### src/rtl/ps2_key_event_rx.sv
// PS/2 keyboard receiver: line filtering, 11-bit frame checking, E0/F0 prefix folding,
// show-ahead event FIFO and digit/control decode of the head event.
module ps2_key_event_rx #(
    parameter int CLK_DIV     = 4,
    parameter int FILTER_LEN  = 8,
    parameter int FIFO_DEPTH  = 8,
    parameter int TIMEOUT_CYC = 100000
) (
    input  logic                        clk,
    input  logic                        rst,
    input  logic                        ps2_clk,
    input  logic                        ps2_data,
    output logic                        key_valid,
    input  logic                        key_ready,
    output logic [7:0]                  key_code,
    output logic                        key_ext,
    output logic                        key_break,
    output logic [3:0]                  key_digit,
    output logic [$clog2(FIFO_DEPTH):0] fifo_count,
    output logic                        frame_err,
    output logic                        overflow
);

    localparam int DIV_W = (CLK_DIV > 1) ? $clog2(CLK_DIV) : 1;
    localparam int AW    = $clog2(FIFO_DEPTH);
    localparam int TO_W  = $clog2(TIMEOUT_CYC + 1);

    typedef enum logic [1:0] {S_IDLE, S_DATA, S_PARITY, S_STOP} frame_state_t;

    logic [1:0]            clk_s, dat_s;
    logic [DIV_W-1:0]      div_cnt;
    logic                  tick;
    logic [FILTER_LEN-1:0] clk_sr, dat_sr;
    logic                  clk_f, dat_f, clk_f_d, fall;
    frame_state_t          state, state_nx;
    logic [7:0]            sh;
    logic [2:0]            bit_cnt;
    logic                  par_bit;
    logic [TO_W-1:0]       to_cnt;
    logic                  to_hit;
    logic                  byte_done_c, err_c;
    logic                  byte_done_q, frame_err_q;
    logic [7:0]            byte_q;
    logic                  ext_f, brk_f;
    logic                  push, pop, wr, full;
    logic [9:0]            mem [FIFO_DEPTH];
    logic [AW-1:0]         wr_ptr, rd_ptr;
    logic                  ovf_q;
    logic [9:0]            head;

    // Two-flop synchronisers; idle-high lines so reset value is 1.
    always_ff @(posedge clk) begin
        if (rst) begin
            clk_s <= 2'b11;
            dat_s <= 2'b11;
        end else begin
            clk_s <= {clk_s[0], ps2_clk};
            dat_s <= {dat_s[0], ps2_data};
        end
    end

    assign tick = (div_cnt == DIV_W'(CLK_DIV - 1));

    always_ff @(posedge clk) begin
        if (rst)       div_cnt <= '0;
        else if (tick) div_cnt <= '0;
        else           div_cnt <= div_cnt + DIV_W'(1);
    end

    // Glitch filter: level only changes once the whole window agrees.
    always_ff @(posedge clk) begin
        if (rst) begin
            clk_sr  <= '1;
            dat_sr  <= '1;
            clk_f   <= 1'b1;
            dat_f   <= 1'b1;
            clk_f_d <= 1'b1;
            fall    <= 1'b0;
        end else begin
            if (tick) begin
                clk_sr <= {clk_sr[FILTER_LEN-2:0], clk_s[1]};
                dat_sr <= {dat_sr[FILTER_LEN-2:0], dat_s[1]};
            end
            if (&clk_sr)       clk_f <= 1'b1;
            else if (~|clk_sr) clk_f <= 1'b0;
            if (&dat_sr)       dat_f <= 1'b1;
            else if (~|dat_sr) dat_f <= 1'b0;
            clk_f_d <= clk_f;
            fall    <= clk_f_d & ~clk_f;
        end
    end

    assign to_hit = (state != S_IDLE) && !fall && (to_cnt == TO_W'(TIMEOUT_CYC - 1));

    always_ff @(posedge clk) begin
        if (rst) state <= S_IDLE;
        else     state <= state_nx;
    end

    always_comb begin
        state_nx = state;
        if (to_hit) begin
            state_nx = S_IDLE;
        end else if (fall) begin
            case (state)
                S_IDLE:   if (!dat_f) state_nx = S_DATA;
                S_DATA:   if (bit_cnt == 3'd7) state_nx = S_PARITY;
                S_PARITY: state_nx = S_STOP;
                default:  state_nx = S_IDLE;
            endcase
        end
    end

    always_comb begin
        byte_done_c = 1'b0;
        err_c       = to_hit;
        if (fall) begin
            if (state == S_IDLE && dat_f) err_c = 1'b1;
            if (state == S_STOP) begin
                if (dat_f && (^{sh, par_bit})) byte_done_c = 1'b1;
                else                           err_c       = 1'b1;
            end
        end
    end

    always_ff @(posedge clk) begin
        if (rst) begin
            sh      <= '0;
            bit_cnt <= '0;
            par_bit <= 1'b0;
        end else if (fall) begin
            case (state)
                S_IDLE:   bit_cnt <= '0;
                S_DATA: begin
                    sh      <= {dat_f, sh[7:1]};
                    bit_cnt <= bit_cnt + 3'd1;
                end
                S_PARITY: par_bit <= dat_f;
                default:  ;
            endcase
        end
    end

    always_ff @(posedge clk) begin
        if (rst)                          to_cnt <= '0;
        else if (state == S_IDLE || fall) to_cnt <= '0;
        else if (!to_hit)                 to_cnt <= to_cnt + TO_W'(1);
        else                              to_cnt <= '0;
    end

    always_ff @(posedge clk) begin
        if (rst) begin
            byte_done_q <= 1'b0;
            frame_err_q <= 1'b0;
            byte_q      <= '0;
        end else begin
            byte_done_q <= byte_done_c;
            frame_err_q <= err_c;
            if (byte_done_c) byte_q <= sh;
        end
    end

    // Prefix bytes only set flags; the next ordinary byte carries them as one event.
    always_ff @(posedge clk) begin
        if (rst || frame_err_q) begin
            ext_f <= 1'b0;
            brk_f <= 1'b0;
        end else if (byte_done_q) begin
            if (byte_q == 8'hE0)      ext_f <= 1'b1;
            else if (byte_q == 8'hF0) brk_f <= 1'b1;
            else begin
                ext_f <= 1'b0;
                brk_f <= 1'b0;
            end
        end
    end

    // Handshake: the head event is transferred on any cycle where key_valid and
    // key_ready are both high; key_ready has no effect while key_valid is low.
    assign push = byte_done_q && (byte_q != 8'hE0) && (byte_q != 8'hF0);
    assign full = (fifo_count == (AW + 1)'(FIFO_DEPTH));
    assign pop  = key_valid && key_ready;
    assign wr   = push && (!full || pop);

    always_ff @(posedge clk) begin
        if (wr) mem[wr_ptr] <= {ext_f, brk_f, byte_q};
    end

    always_ff @(posedge clk) begin
        if (rst) begin
            wr_ptr     <= '0;
            rd_ptr     <= '0;
            fifo_count <= '0;
            ovf_q      <= 1'b0;
        end else begin
            if (wr)  wr_ptr <= wr_ptr + AW'(1);
            if (pop) rd_ptr <= rd_ptr + AW'(1);
            case ({wr, pop})
                2'b10:   fifo_count <= fifo_count + 1'b1;
                2'b01:   fifo_count <= fifo_count - 1'b1;
                default: ;
            endcase
            ovf_q <= push && full && !pop;
        end
    end

    function automatic logic [3:0] decode(input logic [7:0] code, input logic ext);
        logic [3:0] d;
        d = 4'hF;
        if (ext) begin
            if (code == 8'h5A) d = 4'hB;
        end else begin
            case (code)
                8'h45: d = 4'h0;
                8'h16: d = 4'h1;
                8'h1E: d = 4'h2;
                8'h26: d = 4'h3;
                8'h25: d = 4'h4;
                8'h2E: d = 4'h5;
                8'h36: d = 4'h6;
                8'h3D: d = 4'h7;
                8'h3E: d = 4'h8;
                8'h46: d = 4'h9;
                8'h5A: d = 4'hB;
                8'h0D: d = 4'hC;
                8'h66: d = 4'hD;
                default: d = 4'hF;
            endcase
        end
        return d;
    endfunction

    assign head      = mem[rd_ptr];
    assign key_valid = (fifo_count != '0);
    assign key_code  = key_valid ? head[7:0] : 8'h00;
    assign key_ext   = key_valid & head[9];
    assign key_break = key_valid & head[8];
    assign key_digit = key_valid ? decode(head[7:0], head[9]) : 4'hF;
    assign frame_err = frame_err_q & ~rst;
    assign overflow  = ovf_q & ~rst;

endmodule

### config.mk
export PLATFORM = asap7
export DESIGN_NAME = ps2_key_event_rx
export DESIGN_NICKNAME = d
export VERILOG_FILES = /design/src/rtl/ps2_key_event_rx.sv
export SDC_FILE = /design/constraint.sdc
export NUM_CORES = 1
export LEC_CHECK = 0
export BUFFER_PORTS_ARGS = -buffer_cell BUFx2_ASAP7_75t_R
export CAP_MARGIN = 20
export CORE_MARGIN = 0.75
export CORE_UTILIZATION = 50
export CORNER = WC
export CTS_CLUSTER_DIAMETER = 15
export DETAILED_ROUTE_END_ITERATION = 10
export HOLD_SLACK_MARGIN = 12.0
export PLACE_DENSITY = 0.69
export SYNTH_ARGS = -nofsm -noshare
export SYNTH_HDL_FRONTEND = slang
export SYNTH_SLANG_ARGS = --single-unit
### constraint.sdc
# times in ps, capacitances in fF
create_clock -name clk -period 830 [get_ports clk]
set_clock_uncertainty 5 [all_clocks]
set_input_delay 41.5 -clock clk [delete_from_list [all_inputs] [get_ports clk]]
set_output_delay 41.5 -clock clk [all_outputs]
set_load 5 [all_outputs]
==> results.py, run 1 <==
metrics = {
    "die": {
        "die_w_um": 16.7,
        "pin_count": 26,
        "rows": 55,
        "die_y_um": 16.7,
        "initial_core_util_pct": 51.2,
        "die_area_um2": 278,
        "core_um2": 225,
    },
    "power": {
        "p_per_area_nw_per_um2": 4190,
        "peakVddDrop_mv": 1.71,
        "p_total_uw": 518,
        "p_leak_nw": 1670,
    },
    "timing": {
        "min_period_ps": 819,
        "max_freq_mhz": 1220,
        "rsz0062_at_grt": "yes",
        "period_share_pct": 98.7,
        "finalSetupViolCount": 0,
        "finalHoldViolations": 0,
        "worst_pin_slew_ps": 263,
        "slew_violations": 0,
        "slew_headroom_pct": 17.7,
        "hold_slack_ps": 17.8,
    },
    "grt": {
        "overflow": 0,
        "grt_pass1_vias": 6432,
        "grt_max_degree": 41,
        "gr-usage-all-layers_pct": 8.55,
        "grt_pass1_wl_um": 3120,
    },
    "routing": {
        "drc": 0,
        "avgViaCountPerCell": 7.21,
        "drt-initial-drc-count": 182,
        "vias": 7378,
        "drtPass1Iterations": 4,
        "wl_per_cell_um": 1.88,
        "routed_wl_um": 1930,
        "detail-route-antenna-nets": 0,
    },
    "status": {
        "outcome": "completed",
    },
    "yosys": {
        "syn-num-nets": 911,
        "ys_seq_elements": 163,
        "synth-main-ff-cell": "DFFHQNx1",
        "syn_area_per_cell_um2": 0.127,
        "ys_types": 35,
        "synth_area_um2": 115,
        "async_flop_share_pct": 0,
        "synth_seq_area_share_pct": 41.3,
        "synth_cells": 904,
        "yosysWarnings": 1,
    },
    "cells_and_area": {
        "drive_above_1_share_pct": 31.4,
        "utilization_pct": 55.1,
        "layout_common_cells": "NAND2x1, DFFHQNx1, INVx1, OA21x2, OA211x2",
        "multiInputGateArea_um2": 58.2,
        "seqCellArea_um2": 47.6,
        "area_growth_pct": 7.60,
        "final_cells": 1024,
        "nets": 908,
        "layout_commonest_cell": "NAND2x1",
        "n_fill_cell": 1176,
        "diodes": 0,
    },
    "setup_path": {
        "cp.required_ps": 784,
        "critPathLaunchType": "flip-flop",
        "crit_type": "reg -> out",
        "arrival_ps": 772,
        "timing.rr.start": "to_cnt[0]",
        "crit_fanout": 6,
        "end_kind": "primary output",
    },
    "place": {
        "dp.cells": 977,
        "port_buffers": 25,
        "routabilityCongestion": 0.534,
        "dp_hpwl_um": 1360,
    },
    "clock_tree": {
        "cts_tree": "done",
        "clockBufferDepth": 2,
        "clock-sinks": 163,
        "path_clk_slew_ps": 25,
        "cts_max_level": 4,
        "cts_root_buf": "BUFx4",
        "cts_buffers": 17,
        "clk_latency_ps": 128,
    },
    "min_path": {
        "hp-start": "rst",
        "hp-class": "in -> reg",
    },
    "flow_run": {
        "drv_cap": 0,
    },
}
-- worst paths after layout --
path                       end  slack, ps  depth (start not counted)
setup / recovery  key_digit[0]         11                          9
hold / removal      bit_cnt[1]         18                          3
setup reg to reg    to_cnt[16]        205                          8
hold reg to reg       dat_s[1]         63                          1
-- stage by stage --
step           TNS (ps)  setup slack, ps  cell area (um^2)
2_1_floorplan         0              203               115
3_3_place_gp          0              112               115
3_5_place_dp          0              105               115
4_1_cts               0             3.30               123
5_1_grt           -17.1            -8.27               124
6_report              0             11.1               124
-- cell families after synthesis --
kind of cell	Yosys count	synth area share, %
adders and majority gates	2	0.355
DFF	163	41.3
and+or+nand+nor	363	29.0
xor gates and xnor gates	16	2.24
buffers and inverters	158	8.10
AOI/OAI and AO/OA	202	19.0
-- registers in the layout, summed over array words and instances (netlist names), 4 cells and up, named ones only --
name,flops
mem,80
byte_q,8
fifo_count,4
to_cnt,17
clk_sr,8
dat_sr,8
sh,8
-- power breakdown --
group	internal, mW	switching, mW
clock network	0.115	0.0786
registers	0.189	0.00401
logic	0.0543	0.0761
-- metal layers --
layer	wire [um]	track usage, %	share of wire (%)	up-vias
M7	0	0	0	-
M6	0	0	0	0
M5	22	1.59	1.1	0
M4	115	2.00	6.0	32
M3	920	16.2	48	282
M2	870	21.9	45	4062
M1	-	-	-	3002
-- timing repair --
action	CTS	global route
endpoints found under the setup margin	3	3
hold endpoints to repair	25	0
hold buffers	9	0
setup buffers	3	4
gates resized for setup	2	6
pin swaps	1	2
-- cells in the mapped netlist (3+ instances only) --
library cell | instances | area [um^2]
OR2x2 | 11 | 0.962
AND5x1 | 3 | 0.350
DFFHQNx1 | 163 | 47.5
BUFx2 | 69 | 5.03
NOR3x1 | 8 | 1.28
XNOR2x2 | 10 | 1.60
NOR2x1 | 12 | 1.05
NAND2x1 | 182 | 15.9
OA211x2 | 67 | 7.81
AND3x1 | 46 | 4.02
AOI21x1 | 9 | 1.05
OA21x2 | 77 | 7.86
XOR2x2 | 5 | 0.802
AND2x2 | 23 | 2.01
AO22x1 | 3 | 0.394
INVx1 | 84 | 3.67
OR3x1 | 48 | 4.20
AND4x1 | 17 | 1.74
AOI22x1 | 3 | 0.437
OAI21x1 | 7 | 0.816
OR4x1 | 5 | 0.510
BUFx6f | 3 | 0.437
AO21x1 | 30 | 2.62
-- critical path, stage by stage (launching register included) --
cell	delay (ps)
DFFHQNx3	131
BUFx3	49
OA211x2	50
OR3x1	59
OA211x2	75
AND2x2	48
AO22x2	49
OR5x2	111
NAND3x2	34
BUFx4f	37
-- area by class of cell --
class                      count  share of cell area (%)
multi-input combinational    583                    47.0
sequential                   163                    38.4
clock buffer                  22                    4.30
timing repair buffer          52                    3.30
inverter                      84                    2.99
tap                          110                    2.59
clock inverter                10                    1.39
Note: power is estimated with default switching activity, not from simulation.
==> run 2: changes to the inputs <==
==> constraint.sdc (replaced) <==
# times in ps, capacitances in fF
create_clock -name clk -period 830 [get_ports clk]
set_clock_uncertainty 5 [all_clocks]
set_input_delay 124.5 -clock clk [delete_from_list [all_inputs] [get_ports clk]]
set_output_delay 124.5 -clock clk [all_outputs]
set_load 5 [all_outputs]
==> results.py, run 2 (same netlist as run 1, synthesis figures left out) <==
metrics = {
    "status": {
        "outcome": "complete, but fails checks",
        "violations": "negative setup slack",
    },
    "power": {
        "p_clk_share_pct": 31.9,
        "p_int_uw": 335,
        "swShare_pct": 33.1,
        "p_leak_nw": 1720,
        "peakVddDrop_mv": 1.71,
        "pwr-share-comb_pct": 29.9,
        "seqPwrFrac_pct": 38.2,
        "p_sw_uw": 167,
        "p_per_area_nw_per_um2": 4000,
        "p_total_uw": 504,
    },
    "setup_path": {
        "path_buf_inv": 4,
        "arrival_ps": 751,
        "crit_type": "reg -> out",
        "cp_common_cell": "BUFx6f",
        "critPathLaunchType": "flip-flop",
        "cp.required_ps": 701,
        "crit_fanout": 8,
        "cp_slowest_stage_delay_ps": 126,
        "critical_path.top_delay_family": "simple AND/OR/NAND/NOR gates",
        "crit_chain": "BUFx6f, BUFx12f, OA211x2, OR3x1, BUFx3, AND4x1, AO32x1, AO22x2, OR5x2, NAND2x2, BUFx6f",
        "end_kind": "primary output",
        "cpMaxStageDelayCell": "DFFHQNx3",
    },
    "place": {
        "routabilityCongestion": 0.537,
        "dpl_cell_area_um2": 116,
        "port_buffers": 25,
        "post-place-ws_ps": 34.9,
        "dp_hpwl_um": 1310,
    },
    "timing": {
        "slew_violations": 0,
        "min_period_ps": 881,
        "rsz0062_at_grt": "yes",
        "max_freq_mhz": 1140,
        "finalHoldViolations": 0,
        "period_share_pct": 106,
        "worst_pin_slew_ps": 267,
        "hold_slack_ps": 27.0,
        "finalSetupViolCount": 4,
        "slew_headroom_pct": 16.5,
        "fin_ws_ps": -50.9,
    },
    "clock_tree": {
        "clock-sinks": 163,
        "cts_root_buf": "BUFx4",
        "cts_max_level": 4,
        "path_clk_slew_ps": 27,
        "cts_buffers": 17,
        "clk_latency_ps": 127,
        "clockBufferDepth": 2,
        "cts_tree": "done",
        "postCtsHoldBufs": 0,
    },
    "grt": {
        "gr-usage-all-layers_pct": 8.68,
        "grt_max_degree": 41,
        "grt_util_m3_pct": 17.1,
        "use_m2_pct": 21.5,
        "overflow": 0,
        "busiest_layer": "M2",
        "grt_pass1_vias": 6745,
        "use_m4_pct": 2.22,
        "grt_pass1_wl_um": 3180,
    },
    "routing": {
        "detail-route-antenna-nets": 0,
        "wl_per_cell_um": 1.87,
        "drc": 0,
        "drt-initial-drc-count": 165,
        "routed_wl_um": 1940,
        "vias": 7357,
        "avgViaCountPerCell": 7.08,
        "drtPass1Iterations": 4,
    },
    "cells_and_area": {
        "largest_reg_flops": 80,
        "utilization_pct": 56.1,
        "nets": 923,
        "reg_top3": "mem: 80 flops, to_cnt: 17 flops",
        "fin_area_um2": 126,
        "diodes": 0,
        "layout_common_cells": "NAND2x1, DFFHQNx1, INVx1, OA21x2, OA211x2",
        "regMostFlops": "mem",
        "drive_above_1_share_pct": 33.0,
        "layout_commonest_cell": "NAND2x1",
        "area_growth_pct": 9.50,
    },
    "die": {
        "die_y_um": 16.7,
        "initial_core_util_pct": 51.2,
        "die_w_um": 16.7,
        "pin_count": 26,
        "core_um2": 225,
        "rows": 55,
        "die_area_um2": 278,
    },
    "flow_run": {
        "drv_cap": 0,
    },
    "min_path": {
        "hp-class": "in -> reg",
    },
}
## run 2: cell count changes in the layout (fill, tap and decap cells not counted), moves of 2 or more
cell	change
BUFx12f	+3
BUFx6f	+8
BUFx24	-4
BUFx2	+6
AO22x1	-2
CKINVDCx6p67	-2
INVx5	-2
AO22x2	+2
CKINVDCx5p33	+5
CKINVDCx8	+2
## run 2: worst paths after layout
path                  start           end  slack, ps  depth (start not counted)
setup reg to reg  byte_q[6]     mem[4][4]        198                          8
hold reg to reg    dat_s[0]      dat_s[1]         62                          1
hold / removal      ps2_clk      clk_s[0]         27                          2
setup / recovery  flip-flop  key_digit[1]        -51                         11
## run 2: layout make-up
type | count | area, um^2
Clock buffer | 18 | 3.57
Clock inverter | 14 | 3.13
Fill cell | 1105 | 98.5
Inverter | 84 | 3.69
Multi-Input combinational cell | 583 | 58.6
Sequential cell | 163 | 47.6
Tap cell | 110 | 3.21
Timing Repair Buffer | 67 | 6.27
## run 2: through the flow
step,TNS (ps),instances
floorplan,0,904
global placement,0,981
detailed placement,0,981
CTS,-172,1039
global route,-251,1039
finish,-178,1039
## run 2: power by group through the flow
stage / Sequential [mW] / Combinational (mW) / Clock (mW)
after global routing: 0.193 / 0.157 / 0.168
after floorplan: 0.198 / 0.113 / 0
final: 0.193 / 0.151 / 0.161
after detailed placement: 0.199 / 0.130 / 0
after global placement: 0.199 / 0.129 / 0
after CTS: 0.193 / 0.154 / 0.162
## run 2: per-layer routing
metal / share of wire [%] / wire length (um) / up-vias
M7: 0 / 0 / -
M2: 45 / 878 / 4042
M6: 0 / 0 / 0
M5: 0.88 / 17 / 0
M1: - / - / 3032
M3: 48 / 937 / 255
M4: 5.6 / 108 / 28
## run 2: what timing repair did
| action | in CTS | in global routing |
|---|---|---|
| resized for setup | 37 | 3 |
| pin swaps | 27 | 7 |
| endpoints found under the setup margin | 4 | 4 |
| hold endpoints to repair | 0 | 0 |
| setup buffers | 24 | 2 |
| cloned | 2 | 0 |
==> run 3: changes to the inputs <==
--- a/config.mk
+++ b/config.mk
@@ -7,13 +7,14 @@
 export LEC_CHECK = 0
 export BUFFER_PORTS_ARGS = -buffer_cell BUFx2_ASAP7_75t_R
 export CAP_MARGIN = 20
-export CORE_MARGIN = 0.75
+export CORE_MARGIN = 1
 export CORE_UTILIZATION = 50
 export CORNER = WC
 export CTS_CLUSTER_DIAMETER = 15
 export DETAILED_ROUTE_END_ITERATION = 10
 export HOLD_SLACK_MARGIN = 12.0
 export PLACE_DENSITY = 0.69
+export SETUP_SLACK_MARGIN = 10.0
 export SYNTH_ARGS = -nofsm -noshare
 export SYNTH_HDL_FRONTEND = slang
 export SYNTH_SLANG_ARGS = --single-unit
==> constraint.sdc (replaced) <==
# times in ps, capacitances in fF
create_clock -name clk -period 880 [get_ports clk]
set_clock_uncertainty 5 [all_clocks]
set_input_delay 132 -clock clk [delete_from_list [all_inputs] [get_ports clk]]
set_output_delay 132 -clock clk [all_outputs]
set_load 5 [all_outputs]
==> results.py, run 3 (same netlist as run 1, synthesis figures left out) <==
metrics = {
    "cells_and_area": {
        "layout_common_cells": "NAND2x1, DFFHQNx1, INVx1, OA21x2, OA211x2",
        "area_growth_pct": 9.38,
        "nets": 911,
        "n_fill_cell": 1140,
        "largest_reg_flops": 80,
        "seqCellArea_um2": 47.6,
        "layout_commonest_cell": "NAND2x1",
        "diodes": 0,
        "drive_above_1_share_pct": 32.2,
        "reg_top3": "mem: 80 flops, to_cnt: 17 flops",
        "regMostFlops": "mem",
        "multiInputGateArea_um2": 58.5,
    },
    "grt": {
        "overflow": 0,
        "grt_max_degree": 41,
        "grt_pass1_wl_um": 3150,
        "grt_pass1_vias": 6498,
        "gr-usage-all-layers_pct": 8.10,
    },
    "die": {
        "pin_count": 26,
        "die_y_um": 17.2,
        "die_w_um": 17.2,
        "core_um2": 225,
        "rows": 55,
        "die_area_um2": 295,
        "initial_core_util_pct": 51.2,
    },
    "timing": {
        "slew_headroom_pct": 18.5,
        "rsz0062_at_grt": "yes",
        "min_period_ps": 892,
        "max_freq_mhz": 1120,
        "finalSetupViolCount": 3,
        "hold_slack_ps": 36.0,
        "worst_pin_slew_ps": 261,
        "period_share_pct": 101,
        "finalHoldViolations": 0,
        "slew_violations": 0,
        "fin_ws_ps": -12.3,
    },
    "routing": {
        "detail-route-antenna-nets": 0,
        "wl_per_cell_um": 1.92,
        "vias": 7268,
        "avgViaCountPerCell": 7.08,
        "routed_wl_um": 1970,
        "drt-initial-drc-count": 141,
        "drtPass1Iterations": 4,
        "drc": 0,
    },
    "min_path": {
        "hp-class": "in -> reg",
        "min_path_cells": 2,
        "hp-start": "ps2_data",
        "hold_end": "dat_s[0]",
    },
    "clock_tree": {
        "path_clk_slew_ps": 26,
        "postCtsHoldBufs": 0,
        "cts_buffers": 17,
        "cts_max_level": 4,
        "cts_tree": "done",
        "clk_latency_ps": 126,
        "cts_root_buf": "BUFx4",
        "clockBufferDepth": 2,
        "clock-sinks": 163,
    },
    "setup_path": {
        "regToRegSetupSlack_ps": 246,
        "crit_type": "reg -> out",
        "r2r_cells": 7,
        "crit_fanout": 8,
        "timing.rr.start": "byte_q[6]",
        "reg2reg_to": "mem[5][2]",
        "end_kind": "primary output",
        "critPathLaunchType": "flip-flop",
        "arrival_ps": 755,
        "cp.required_ps": 743,
    },
    "power": {
        "p_int_uw": 366,
        "p_total_uw": 519,
        "p_sw_uw": 151,
        "p_per_area_nw_per_um2": 4120,
        "peakVddDrop_mv": 2.12,
        "p_clk_share_pct": 37.9,
        "p_leak_nw": 1740,
        "pwr-share-comb_pct": 26.9,
        "seqPwrFrac_pct": 35.2,
        "swShare_pct": 29.2,
    },
    "status": {
        "outcome": "complete, but fails checks",
        "violations": "negative setup slack",
    },
    "place": {
        "routabilityCongestion": 0.548,
        "port_buffers": 25,
        "dp_hpwl_um": 1350,
    },
    "flow_run": {
        "drv_cap": 0,
    },
}
[run 3: cell count changes in the layout (fill, tap and decap cells not counted), sizes merged]
| cell | delta |
|---|---|
| BUF | -4 |
| INV | -2 |
| CKINVDC | -6 |
[run 3: worst max-delay path by stage]
stage,to,cells after the start,start
after floorplan,key_digit[0],10,flip-flop
after global placement,key_digit[0],11,flip-flop
after detailed placement,key_digit[0],11,flip-flop
after CTS,key_digit[0],9,flip-flop
after global routing,key_digit[1],9,flip-flop
final,key_digit[1],9,flip-flop
[run 3: per-layer routing]
layer | wire length (um) | GRT usage, %
M2 | 866 | 19.6
M3 | 983 | 16.3
M4 | 104 | 2.11
M5 | 18 | 1.32
M6 | 0 | 0
M7 | 0 | 0
[run 3: layout make-up]
cell class,instances,area share [%]
Multi-Input combinational cell,583,46.5
Clock inverter,6,0.823
Tap cell,110,2.55
Clock buffer,26,5.07
Inverter,84,2.94
Sequential cell,163,37.8
Timing Repair Buffer,55,4.30
[run 3: power groups by stage]
| stage | clock network (mW) | logic [mW] | registers (mW) |
|---|---|---|---|
| 3_3_place_gp | 0 | 0.121 | 0.188 |
| 4_1_cts | 0.198 | 0.134 | 0.183 |
| 6_report | 0.197 | 0.140 | 0.182 |
| 5_1_grt | 0.203 | 0.146 | 0.183 |
| 2_1_floorplan | 0 | 0.106 | 0.186 |
| 3_5_place_dp | 0 | 0.122 | 0.188 |
[run 3: metrics by stage]
stage / TNS, ps / setup WS [ps] / instance area, um^2 / utilization [%] / cells
detailed placement: 0 / 73.4 / 116 / 51.5 / 979
floorplan: 0 / 162 / 115 / - / 904
global route: -90.6 / -30.4 / 126 / 56.0 / 1027
finish: -35.6 / -12.3 / 126 / 56.0 / 1027
global placement: 0 / 78.8 / 116 / 51.5 / 979
CTS: -27.5 / -12.0 / 125 / 55.6 / 1020
[run 3: repair_timing]
item                       4_1_cts  5_1_grt
gates resized for setup         28        8
cloned                           2        0
setup buffers                    7        7
setup endpoints to repair        4        4
pin swaps                       12       10
hold endpoints to repair         0        0
[run 3: critical path, cell delays in order (launching register included)]
cell      delay, ps
DFFHQNx3        134
BUFx6f           48
OA211x2          49
OR3x1            55
OA211x2          75
AO32x1           53
AO22x2           41
OR5x2           111
NAND2x2          31
BUFx6f           32
